<file path="src/rtl/seg_pkg.sv">
// Shared types and constants for the binary-to-BCD display path.
package seg_pkg;

  typedef enum logic [1:0] {
    StIdle,
    StShift,
    StDone
  } bcd_state_e;

  localparam int unsigned BCD_DIGITS = 4;
  localparam int unsigned BCD_W      = 16;

endpackage

</file>
<file path="src/rtl/bcd_digit_adj.sv">
// Double-dabble digit correction: add 3 to a BCD digit that is 5 or more.
module bcd_digit_adj (
  input  logic [3:0] digit_i,
  output logic [3:0] digit_o
);

  // Pre-shift correction so the following left shift carries correctly into the next digit.
  always_comb begin
    digit_o = (digit_i >= 4'd5) ? digit_i + 4'd3 : digit_i;
  end

endmodule

</file>
<file path="src/rtl/bin_to_bcd_seq.sv">
// Sequential binary-to-BCD converter, one bit per clock (shift-add-3).
// Optional feature macro: SEG_BCD_SIGNED_EN (two's complement input, sign on neg_o).
module bin_to_bcd_seq
  import seg_pkg::*;
#(
  parameter int unsigned WIDTH = 8
) (
  input  logic             clk_i,
  input  logic             rst_i,
  input  logic             start_i,
  input  logic [WIDTH-1:0] value_i,
  output logic             busy_o,
  output logic             done_o,
  output logic [BCD_W-1:0] bcd_o,
  output logic             neg_o
);

  localparam int unsigned CntW = 4;

  if (WIDTH < 2 || WIDTH > 13) begin : g_width_check
    $error("bin_to_bcd_seq: WIDTH must be in 2..13");
  end

  bcd_state_e       state_q;
  logic [WIDTH-1:0] shreg_q, shreg_d;
  logic [BCD_W-1:0] scratch_q, scratch_d;
  logic [CntW-1:0]  cnt_q;
  logic             busy_q, done_q;
  logic [BCD_W-1:0] bcd_q;
  logic [BCD_W-1:0] adj;
  logic [BCD_W+WIDTH-1:0] shifted;
  logic [WIDTH-1:0] mag;
  logic             accept, finish;

  for (genvar i = 0; i < BCD_DIGITS; i++) begin : g_adj
    bcd_digit_adj u_adj (
      .digit_i (scratch_q[4*i +: 4]),
      .digit_o (adj[4*i +: 4])
    );
  end

  // Operand magnitude loaded into the shift register on acceptance.
  always_comb begin
`ifdef SEG_BCD_SIGNED_EN
    mag = value_i[WIDTH-1] ? (~value_i + WIDTH'(1)) : value_i;
`else
    mag = value_i;
`endif
  end

  // One double-dabble step: adjusted digits and operand shift left as one word.
  always_comb begin
    shifted   = {adj, shreg_q} << 1;
    scratch_d = shifted[BCD_W+WIDTH-1:WIDTH];
    shreg_d   = shifted[WIDTH-1:0];
    accept    = (state_q == StIdle) && start_i;
    finish    = (state_q == StShift) && (cnt_q == CntW'(1));
  end

  // Control FSM with registered busy/done/bcd.
  always_ff @(posedge clk_i) begin
    if (rst_i) begin
      state_q   <= StIdle;
      shreg_q   <= '0;
      scratch_q <= '0;
      cnt_q     <= '0;
      busy_q    <= 1'b0;
      done_q    <= 1'b0;
      bcd_q     <= '0;
    end else begin
      unique case (state_q)
        StIdle: begin
          if (accept) begin
            state_q   <= StShift;
            shreg_q   <= mag;
            scratch_q <= '0;
            cnt_q     <= CntW'(WIDTH);
            busy_q    <= 1'b1;
          end
        end
        StShift: begin
          shreg_q   <= shreg_d;
          scratch_q <= scratch_d;
          cnt_q     <= cnt_q - CntW'(1);
          if (finish) begin
            // Result is published on entry to StDone so it is valid alongside done.
            state_q <= StDone;
            busy_q  <= 1'b0;
            done_q  <= 1'b1;
            bcd_q   <= scratch_d;
          end
        end
        StDone: begin
          state_q <= StIdle;
          done_q  <= 1'b0;
        end
        default: state_q <= StIdle;
      endcase
    end
  end

`ifdef SEG_BCD_SIGNED_EN
  logic sign_q, neg_q;

  // Sign is captured at acceptance but only shown once the matching digits are.
  always_ff @(posedge clk_i) begin
    if (rst_i) begin
      sign_q <= 1'b0;
      neg_q  <= 1'b0;
    end else begin
      if (accept) sign_q <= value_i[WIDTH-1];
      if (finish) neg_q  <= sign_q;
    end
  end

  assign neg_o = neg_q;
`else
  assign neg_o = 1'b0;
`endif

  assign busy_o = busy_q;
  assign done_o = done_q;
  assign bcd_o  = bcd_q;

endmodule

</file>
<file path="config.mk">
export PLATFORM = ihp-sg13g2
export DESIGN_NAME = bin_to_bcd_seq
export DESIGN_NICKNAME = d
export VERILOG_FILES = /design/src/rtl/seg_pkg.sv /design/src/rtl/bcd_digit_adj.sv /design/src/rtl/bin_to_bcd_seq.sv
export SDC_FILE = /design/constraint.sdc
export NUM_CORES = 1
export LEC_CHECK = 0
export BUFFER_PORTS_ARGS = -buffer_cell sg13g2_buf_2
export CELL_PAD_IN_SITES_DETAIL_PLACEMENT = 1
export CELL_PAD_IN_SITES_GLOBAL_PLACEMENT = 1
export CORE_ASPECT_RATIO = 0.9
export CORE_UTILIZATION = 40
export CTS_BUF_LIST = sg13g2_buf_8
export DETAILED_ROUTE_END_ITERATION = 8
export GPL_ROUTABILITY_DRIVEN = 0
export GPL_TIMING_DRIVEN = 0
export PLACE_DENSITY = 0.76
export SLEW_MARGIN = 15
export SYNTH_ARGS = -nofsm -noshare
export SYNTH_HDL_FRONTEND = slang
export SYNTH_SLANG_ARGS = --single-unit
</file>
<file path="constraint.sdc">
create_clock -name clk_i -period 1 [get_ports clk_i]
set_input_delay 0.05 -clock clk_i [delete_from_list [all_inputs] [get_ports clk_i]]
set_output_delay 0.05 -clock clk_i [all_outputs]
set_load 0.01 [all_outputs]
</file>
==> impl_results.html, run 1 <==
<table>
<tr><th>Metric</th><th>Value</th></tr>
<tr><th colspan="2">Worst setup path</th></tr>
<tr><td>CP cell instances</td><td>nor4_2, nor2b_2, buf_8, buf_16, o21ai_1, a21oi_2</td></tr>
<tr><td>Class of the most critical setup path</td><td>flop to flop</td></tr>
<tr><td>Cell type of the slowest stage on the worst timing path</td><td>nor2b_2</td></tr>
<tr><td>Worst reg2reg startpoint</td><td>state_q[1]</td></tr>
<tr><td>Highest fanout seen on the critical path</td><td>8</td></tr>
<tr><td>Critical Path End Type</td><td>flop</td></tr>
<tr><td>Critical path's largest stage delay</td><td>0.22 ns</td></tr>
<tr><td>Worst flop-to-flop path endpoint</td><td>bcd_o[10]</td></tr>
<tr><td>Register-to-Register Setup Slack</td><td>-0.05 ns</td></tr>
<tr><td>CP Launch Type</td><td>flop</td></tr>
<tr><td>Data arrival time at the worst-slack endpoint</td><td>1.10 ns</td></tr>
<tr><td>Critical path required time</td><td>1.05 ns</td></tr>
<tr><td>Launch point of the worst path</td><td>state_q[1]</td></tr>
<tr><td>Logic depth of the worst register-to-register path</td><td>6</td></tr>
<tr><th colspan="2">Power</th></tr>
<tr><td>Leak Pwr</td><td>282 nW</td></tr>
<tr><td>Power consumption</td><td>4.28 mW</td></tr>
<tr><td>Highest ir drop seen on vdd</td><td>11.5 mV</td></tr>
<tr><td>Power density over the cells</td><td>728 nW/um^2</td></tr>
<tr><th colspan="2">CTS</th></tr>
<tr><td>Clock Tree Root</td><td>buf_8</td></tr>
<tr><td>Hold buffer count at cts</td><td>0</td></tr>
<tr><td>Latest clock arrival within the worst-skew pair</td><td>0.18 ns</td></tr>
<tr><td>Clock sinks</td><td>48</td></tr>
<tr><td>Clock input transition at the sequential cells of the worst setup and hold paths</td><td>0.03 ns</td></tr>
<tr><td>CTS tree</td><td>done</td></tr>
<tr><td>Clock buffer count from CTS</td><td>9</td></tr>
<tr><td>Max Buffers Root-to-Sink</td><td>2</td></tr>
<tr><td># H-tree levels</td><td>3</td></tr>
<tr><th colspan="2">STA</th></tr>
<tr><td>Max-fanout violation count</td><td>0</td></tr>
<tr><td>Clk_skew</td><td>0.00421 ns</td></tr>
<tr><td># setup viols final</td><td>8</td></tr>
<tr><td>Period minus WS final</td><td>1.05 ns</td></tr>
<tr><td>Pins Over Slew Limit</td><td>0</td></tr>
<tr><td>Ratio of final minimum period to clock period</td><td>105%</td></tr>
<tr><td>Relative slew margins</td><td>89.7%</td></tr>
<tr><td>Pin slew with the least headroom to its limit</td><td>0.258 ns</td></tr>
<tr><td>Setup_tns</td><td>-0.194 ns</td></tr>
<tr><td>Final Worst Setup Slack</td><td>-0.0472 ns</td></tr>
<tr><td>Setup repair after global routing missed its margin</td><td>yes</td></tr>
<tr><td>Maximum frequency from static timing analysis</td><td>955 MHz</td></tr>
<tr><td>Hold Vio Cnt, Final</td><td>0</td></tr>
<tr><th colspan="2">Floorplanning</th></tr>
<tr><td>Placeable core region</td><td>10400 um^2</td></tr>
<tr><td>Die area</td><td>19600 um^2</td></tr>
<tr><td>Overall die height</td><td>134 um</td></tr>
<tr><td>Width of the chip</td><td>146 um</td></tr>
<tr><td>Count of standard-cell rows</td><td>25</td></tr>
<tr><td>Number of top-level design ports</td><td>30</td></tr>
<tr><td>TAP cells</td><td>0</td></tr>
<tr><td>Initial Util</td><td>42.3%</td></tr>
<tr><th colspan="2">Flow run</th></tr>
<tr><td>Max-capacitance violation count</td><td>0</td></tr>
<tr><th colspan="2">Finish</th></tr>
<tr><td>Filler cell count</td><td>702</td></tr>
<tr><td>Area Growth Syn to Fin</td><td>33.6%</td></tr>
<tr><td>Fraction of layout instances using a drive strength above 1</td><td>26.4%</td></tr>
<tr><td>Area of the multi-input gates</td><td>1940 um^2</td></tr>
<tr><td>Total Nets Final</td><td>395</td></tr>
<tr><td>Area occupied by registers</td><td>2360 um^2</td></tr>
<tr><td>Number of diodes added for antenna fixing</td><td>0</td></tr>
<tr><th colspan="2">Drt</th></tr>
<tr><td>DRT Wirelength</td><td>9980 um</td></tr>
<tr><td>Vias/cell</td><td>5.55</td></tr>
<tr><td>Total number of vias</td><td>2120</td></tr>
<tr><td>Post-route DRC violation count</td><td>0</td></tr>
<tr><td>Antenna violation net count after detailed routing</td><td>0</td></tr>
<tr><td>Post-DR wirelength/cell</td><td>26.1 um</td></tr>
<tr><td>Drt first-iter violations</td><td>96</td></tr>
<tr><td>Detailed-router iteration count before antenna repair</td><td>4</td></tr>
<tr><th colspan="2">Synthesis</th></tr>
<tr><td>Register bit total from synthesis</td><td>48</td></tr>
<tr><td>Sequential-to-total area share from yosys stat</td><td>53.5%</td></tr>
<tr><td>Post-synthesis cell area</td><td>4400 um^2</td></tr>
<tr><td>Multiplexer share of the synthesized area</td><td>2.06%</td></tr>
<tr><td>Main combinational cell family by area after synthesis</td><td>simple AND/OR/NAND/NOR gates</td></tr>
<tr><td>Mean post-synth cell area</td><td>17.1 um^2</td></tr>
<tr><td>XOR/XNOR Fraction of Synth Area</td><td>1.65%</td></tr>
<tr><td>Share of the synthesized area in compound gates (AO/OA/AOI/OAI)</td><td>14.1%</td></tr>
<tr><td>Area share of and/or/nand/nor cells after synthesis</td><td>23.9%</td></tr>
<tr><td>Post-Syn Instances</td><td>257</td></tr>
<tr><td>Synthesis warning total</td><td>1</td></tr>
<tr><td>Most instantiated flip-flop cell in the synthesis netlist</td><td>dfrbpq_1</td></tr>
<tr><td>Unique masters post-synth</td><td>36</td></tr>
<tr><th colspan="2">GRT</th></tr>
<tr><td>Total routing usage reported by global routing</td><td>7.01%</td></tr>
<tr><td>Largest net degree at the start of global routing</td><td>9</td></tr>
<tr><td>Antenna violations before repair</td><td>0</td></tr>
<tr><td>Global-route wire length before repair</td><td>15000 um</td></tr>
<tr><td>Residual overflow from global routing</td><td>0</td></tr>
<tr><td>Via count of the first global-routing pass</td><td>2278</td></tr>
<tr><th colspan="2">Min path</th></tr>
<tr><td>Worst-case hold path end point</td><td>shreg_q[0]</td></tr>
<tr><td>Hold Path Origin</td><td>value_i[0]</td></tr>
<tr><td>Min-Delay Path Class</td><td>input pin to flop</td></tr>
<tr><td>Hold Path Stages</td><td>3</td></tr>
<tr><th colspan="2">Placed design</th></tr>
<tr><td>Port Buffers</td><td>28</td></tr>
<tr><td>HPWL Detailed</td><td>6790 um</td></tr>
<tr><th colspan="2">Status</th></tr>
<tr><td>Violations in the final reports</td><td>setup timing</td></tr>
<tr><td>Result of the run</td><td>finished with violations</td></tr>
</table>
state kept, by name, indices dropped and copies added, names as in the netlist:
name and count:
state_q 2, bcd_o 16, busy_o 1, cnt_q 4, scratch_q 16, shreg_q 8
done_o 1
per-stage QoR:
step | std cells | hold WS (ns) | cell area (um^2) | setup slack [ns] | utilization [%]
global route | 382 | 0.0668 | 5870 | -0.127 | 56.5
global placement | 332 | 0.236 | 4990 | -0.104 | 48.1
finish | 382 | 0.0644 | 5870 | -0.0472 | 56.5
detailed placement | 344 | 0.245 | 5080 | -0.490 | 48.9
floorplan | 304 | 0.164 | 4740 | 0.0924 | -
CTS | 371 | 0.0537 | 5670 | -0.0541 | 54.6
timing repair:
item | in CTS | in global routing
pin swaps | 12 | 5
setup endpoints to repair | 47 | 44
resized for setup | 40 | 22
setup buffers | 19 | 11
how the worst max path moves through the flow:
stage	cells past startpoint	endpoint
after detailed placement	8	bcd_o[5]
after global routing	6	bcd_o[10]
after CTS	6	bcd_o[10]
final	6	bcd_o[10]
after floorplan	5	bcd_o[10]
after global placement	5	bcd_o[5]
power by group:
part           internal [mW]  switching (mW)
Combinational          0.205           0.204
Sequential              2.69          0.0319
Clock                  0.661           0.482
synth_stat cells, types with 2 or more instances:
library cell,instances,area (um^2)
a21o_1,4,50.8
o21ai_1,30,272
nor3_1,12,109
nor4_1,5,54.4
a21oi_2,5,72.6
a22oi_1,10,108
buf_1,4,29.0
xnor2_1,4,58.1
and3_1,2,25.4
nand2_1,28,203
nor2_1,30,218
inv_1,5,27.2
nor3_2,4,65.3
mux2_1,5,90.7
nand2_2,2,21.8
and2_1,3,27.2
a21oi_1,13,118
nor2_2,2,21.8
nor2b_1,4,36.3
buf_8,4,94.3
or2_1,7,63.5
buf_2,3,27.2
dfrbpq_1,48,2350
nand2b_1,11,99.8
layer usage:
| layer | vias up | global-route usage (%) | routed length (um) |
|---|---|---|---|
| Metal5 | - | 0 | 0 |
| Metal4 | 0 | 0 | 206 |
| Metal3 | 28 | 10.5 | 4100 |
| Metal2 | 956 | 18.6 | 5670 |
| Metal1 | 1136 | - | - |
cell type report:
class,count,share of cell area [%]
multi-input cells,190,33.0
plain buffers,11,2.66
clock buffers,9,3.61
inverters,5,0.494
tie cells,49,6.05
repair buffers,70,14.0
flip-flops and latches,48,40.2
cell usage in the layout, fill, tap and decap left out, drive strengths merged:
master,n
buf,90
tiehi,48
dfrbpq,48
nor2,32
o21ai,30
nand2,30
a21oi,18
nor3,16
nand2b,11
a22oi,10
or2,8
nor4,6
mux2,5
inv,5
nor2b,5
xnor2,4
a21o,4
and2,3
and3,2
and4,1
or3,1
nand3,1
nand3b,1
xor2,1
nand4,1
tielo,1
kinds of logic (layout without fill, tap and decap cells):
kind of cell,Yosys count,in the layout
buf+inv,17,95
flops,48,48
simple gates,118,118
compound gates,62,62
xor+xnor,5,5
mux,5,5
other cells,2,49
worst max-delay path: cells and delay by family, from the launching register on:
family | cells | cell delay [ns]
AOI/OAI and AO/OA | 2 | 0.17
buffers and inverters | 2 | 0.19
DFF | 1 | 0.18
and+or+nand+nor | 2 | 0.37
Note: power is estimated with default switching activity, not from simulation.
==> run 2, diff against run 1 <==
--- a/config.mk
+++ b/config.mk
@@ -9,12 +9,12 @@
 export CELL_PAD_IN_SITES_DETAIL_PLACEMENT = 1
 export CELL_PAD_IN_SITES_GLOBAL_PLACEMENT = 1
 export CORE_ASPECT_RATIO = 0.9
-export CORE_UTILIZATION = 40
+export CORE_UTILIZATION = 48
 export CTS_BUF_LIST = sg13g2_buf_8
 export DETAILED_ROUTE_END_ITERATION = 8
 export GPL_ROUTABILITY_DRIVEN = 0
 export GPL_TIMING_DRIVEN = 0
-export PLACE_DENSITY = 0.76
+export PLACE_DENSITY = 0.88
 export SLEW_MARGIN = 15
 export SYNTH_ARGS = -nofsm -noshare
 export SYNTH_HDL_FRONTEND = slang
==> run 2 against run 1 <==
Against the previous run:
- clock skew grew 0.00059 ns
- sequential share of layout area shrank 0.45 points
- the flow still finishes with violations (setup timing)
- critical path type unchanged
- first-iteration DRC count grew 60%
- largest cell class unchanged
- combinational power grew 11%
==> impl_results.html, run 2 (same netlist as run 1, synthesis figures left out) <==
<table>
<tr><th>Metric</th><th>Value</th></tr>
<tr><th colspan="2">STA</th></tr>
<tr><td>Hold Vio Cnt, Final</td><td>0 (unchanged)</td></tr>
<tr><td>Pin slew with the least headroom to its limit</td><td>0.311 ns (was 0.258 ns)</td></tr>
<tr><td>Ratio of final minimum period to clock period</td><td>104% (was 105%)</td></tr>
<tr><td>Relative slew margins</td><td>87.6% (was 89.7%)</td></tr>
<tr><td>Period minus WS final</td><td>1.04 ns (was 1.05 ns)</td></tr>
<tr><td>Max-fanout violation count</td><td>0 (unchanged)</td></tr>
<tr><td>Final Worst Setup Slack</td><td>-0.0415 ns (was -0.0472 ns)</td></tr>
<tr><td>Hold WS</td><td>0.114 ns (was 0.0644 ns)</td></tr>
<tr><td>Clk_skew</td><td>0.00480 ns (was 0.00421 ns)</td></tr>
<tr><td># setup viols final</td><td>21 (was 8)</td></tr>
<tr><td>Setup repair after global routing missed its margin</td><td>yes (unchanged)</td></tr>
<tr><td>Maximum frequency from static timing analysis</td><td>960 MHz (was 955 MHz)</td></tr>
<tr><td>Pins Over Slew Limit</td><td>0 (unchanged)</td></tr>
<tr><th colspan="2">Power</th></tr>
<tr><td>Power Internal</td><td>3.57 mW (was 3.56 mW)</td></tr>
<tr><td>Power density over the cells</td><td>730 nW/um^2 (was 728 nW/um^2)</td></tr>
<tr><td>Part of the power in registers</td><td>62.9% (was 63.7%)</td></tr>
<tr><td>Highest ir drop seen on vdd</td><td>5.71 mV (was 11.5 mV)</td></tr>
<tr><td>Reported net switching power</td><td>0.771 mW (was 0.718 mW)</td></tr>
<tr><td>Leak Pwr</td><td>175 nW (was 282 nW)</td></tr>
<tr><td>Fraction of power spent switching nets</td><td>17.8% (was 16.8%)</td></tr>
<tr><td>Relative contribution of the clock network to total power</td><td>26.6% (was 26.7%)</td></tr>
<tr><td>Comb power frac</td><td>10.5% (was 9.6%)</td></tr>
<tr><th colspan="2">Placed design</th></tr>
<tr><td># placed instances</td><td>344 (unchanged)</td></tr>
<tr><td>HPWL Detailed</td><td>6800 um (was 6790 um)</td></tr>
<tr><td>Port Buffers</td><td>28 (unchanged)</td></tr>
<tr><th colspan="2">CTS</th></tr>
<tr><td># H-tree levels</td><td>3 (unchanged)</td></tr>
<tr><td>Clock sinks</td><td>48 (unchanged)</td></tr>
<tr><td>Clock buffer count from CTS</td><td>9 (unchanged)</td></tr>
<tr><td>Hold buffer count at cts</td><td>0 (unchanged)</td></tr>
<tr><td>CTS tree</td><td>done (unchanged)</td></tr>
<tr><td>Clock input transition at the sequential cells of the worst setup and hold paths</td><td>0.03 ns (about the same)</td></tr>
<tr><td>Max Buffers Root-to-Sink</td><td>2 (unchanged)</td></tr>
<tr><td>Clock Tree Root</td><td>buf_8 (unchanged)</td></tr>
<tr><td>Latest clock arrival within the worst-skew pair</td><td>0.18 ns (about the same)</td></tr>
<tr><th colspan="2">Floorplanning</th></tr>
<tr><td>Width of the chip</td><td>136 um (was 146 um)</td></tr>
<tr><td>Initial Util</td><td>50.4% (was 42.3%)</td></tr>
<tr><td>Count of standard-cell rows</td><td>23 (was 25)</td></tr>
<tr><td>Number of top-level design ports</td><td>30 (unchanged)</td></tr>
<tr><td>Die area</td><td>17100 um^2 (was 19600 um^2)</td></tr>
<tr><td>Overall die height</td><td>126 um (was 134 um)</td></tr>
<tr><td>Placeable core region</td><td>8720 um^2 (was 10400 um^2)</td></tr>
<tr><td>TAP cells</td><td>0 (unchanged)</td></tr>
<tr><th colspan="2">Worst setup path</th></tr>
<tr><td>Critical path's largest stage delay</td><td>0.22 ns (about the same)</td></tr>
<tr><td>Critical Path End Type</td><td>flop (unchanged)</td></tr>
<tr><td>Worst path bufs/invs</td><td>2 (unchanged)</td></tr>
<tr><td>Class of the most critical setup path</td><td>flop to flop (unchanged)</td></tr>
<tr><td>Largest delay contributor family on the critical path</td><td>simple AND/OR/NAND/NOR gates (unchanged)</td></tr>
<tr><td>CP cell instances</td><td>nor4_2, nor2b_2, buf_8, buf_16, o21ai_1, a21oi_2 (unchanged)</td></tr>
<tr><td>Cell type of the slowest stage on the worst timing path</td><td>nor2b_2 (unchanged)</td></tr>
<tr><td>Highest fanout seen on the critical path</td><td>8 (unchanged)</td></tr>
<tr><td>Data arrival time at the worst-slack endpoint</td><td>1.09 ns (was 1.10 ns)</td></tr>
<tr><td>Critical path required time</td><td>1.05 ns (about the same)</td></tr>
<tr><td>CP Launch Type</td><td>flop (unchanged)</td></tr>
<tr><th colspan="2">Finish</th></tr>
<tr><td>Most common cell after layout, fill and taps aside</td><td>tiehi (unchanged)</td></tr>
<tr><td>Commonest non-fill, non-tap cells in the layout</td><td>48 x tiehi, 43 x dfrbpq_1, 38 x buf_2 (was 48 x tiehi, 44 x dfrbpq_1, 36 x buf_2)</td></tr>
<tr><td>Filler cell count</td><td>541 (was 702)</td></tr>
<tr><td>Total Nets Final</td><td>390 (was 395)</td></tr>
<tr><td>Post-Layout Cell Count</td><td>377 (was 382)</td></tr>
<tr><td>Number of diodes added for antenna fixing</td><td>0 (unchanged)</td></tr>
<tr><td>Fraction of layout instances using a drive strength above 1</td><td>30.8% (was 26.4%)</td></tr>
<tr><td>Area Growth Syn to Fin</td><td>35.2% (was 33.6%)</td></tr>
<tr><th colspan="2">GRT</th></tr>
<tr><td>Via count of the first global-routing pass</td><td>2361 (was 2278)</td></tr>
<tr><td>Total routing usage reported by global routing</td><td>8.78% (was 7.01%)</td></tr>
<tr><td>Metal2 usage in global routing</td><td>23.0% (was 18.6%)</td></tr>
<tr><td>Residual overflow from global routing</td><td>0 (unchanged)</td></tr>
<tr><td>Most Used Layer, Global Route</td><td>Metal2 (unchanged)</td></tr>
<tr><td>Global Route Metal4 Usage</td><td>0.269% (was 0%)</td></tr>
<tr><td>Antenna violations before repair</td><td>0 (unchanged)</td></tr>
<tr><td>Metal3 track demand over resource</td><td>13.0% (was 10.5%)</td></tr>
<tr><td>Global-route wire length before repair</td><td>16500 um (was 15000 um)</td></tr>
<tr><td>Largest net degree at the start of global routing</td><td>9 (unchanged)</td></tr>
<tr><th colspan="2">Drt</th></tr>
<tr><td>Post-DR wirelength/cell</td><td>32.9 um (was 26.1 um)</td></tr>
<tr><td>Antenna violation net count after detailed routing</td><td>0 (unchanged)</td></tr>
<tr><td>Detailed-router iteration count before antenna repair</td><td>4 (unchanged)</td></tr>
<tr><td>Total number of vias</td><td>2369 (was 2120)</td></tr>
<tr><td>Vias/cell</td><td>6.28 (was 5.55)</td></tr>
<tr><td>Drt first-iter violations</td><td>154 (was 96)</td></tr>
<tr><td>DRT Wirelength</td><td>12400 um (was 9980 um)</td></tr>
<tr><td>Post-route DRC violation count</td><td>0 (unchanged)</td></tr>
<tr><th colspan="2">Status</th></tr>
<tr><td>Result of the run</td><td>finished with violations (unchanged)</td></tr>
<tr><td>Violations in the final reports</td><td>setup timing (unchanged)</td></tr>
<tr><th colspan="2">Min path</th></tr>
<tr><td>Min-Delay Path Class</td><td>input pin to flop (unchanged)</td></tr>
<tr><th colspan="2">Flow run</th></tr>
<tr><td>Max-capacitance violation count</td><td>0 (unchanged)</td></tr>
</table>
-- run 2: changes by cell type in the layout (fill, tap and decap cells not counted), moves of 3 or more --
cell     previous run  this run
nand2_2             8        15
a21oi_1             8         5
a21oi_2            10        13
buf_1              28        21
nand2_1            22        15
-- run 2: metrics by stage --
stage | setup WS, ns | total power [mW] | utilization [%] | area (um^2) | setup TNS (ns)
after floorplan | 0.0924 | 2.94 | - | 4740 | 0
after global placement | -0.0777 | 3.03 | 57.2 | 4990 | -1.17
after detailed placement | -0.489 | 3.05 | 58.2 | 5080 | -13.56
after CTS | -0.0166 | 4.23 | 64.4 | 5620 | -0.0424
after global routing | -0.116 | 4.46 | 68.2 | 5940 | -1.99
final | -0.0415 | 4.34 | 68.2 | 5940 | -0.453
-- run 2: cell type report --
cell class / instances / area (um^2) / share of cell area [%]
Timing Repair Buffer: 65 / 833 / 14.0
Tie cell: 49 / 356 / 5.98
Buffer: 11 / 156 / 2.63
Inverter: 5 / 27.2 / 0.458
Multi-Input combinational cell: 190 / 2000 / 33.6
Clock buffer: 9 / 212 / 3.57
Sequential cell: 48 / 2360 / 39.7
-- run 2: power groups by stage --
| stage | combinational (mW) | sequential [mW] | clock (mW) |
|---|---|---|---|
| finish | 0.455 | 2.73 | 1.16 |
| global route | 0.486 | 2.73 | 1.24 |
| CTS | 0.367 | 2.72 | 1.14 |
| detailed placement | 0.303 | 2.75 | 0 |
| global placement | 0.283 | 2.74 | 0 |
| floorplan | 0.203 | 2.74 | 0 |
-- run 2: timing repair --
| item | in CTS | in global routing |
|---|---|---|
| resized for setup | 40 | 40 |
| setup buffers | 16 | 9 |
| pin swaps | 6 | 16 |
| endpoints found under the setup margin | 48 | 32 |
-- run 2: final timing paths --
path / start / end / slack (ns) / cells past startpoint
setup / recovery: cnt_q[1] / bcd_o[10] / -0.04 / 6
hold / removal: value_i[0] / shreg_q[0] / 0.11 / 3
setup reg to reg: cnt_q[1] / bcd_o[10] / -0.04 / 6
hold reg to reg: bcd_o[9] / bcd_o[9] / 0.31 / 2
-- run 2: worst min-delay path: cells and delay by family --
family / cells / cell delay [ns]
buffers and inverters: 1 / 0.07
AO/OA/AOI/OAI: 1 / 0.09
AND/OR/NAND/NOR: 1 / 0.05
-- run 2: metal layers --
metal	routed length (um)	part of all wire, %
Metal2	6810	55
Metal4	630	5.1
Metal5	23	0.19
Metal3	4940	40
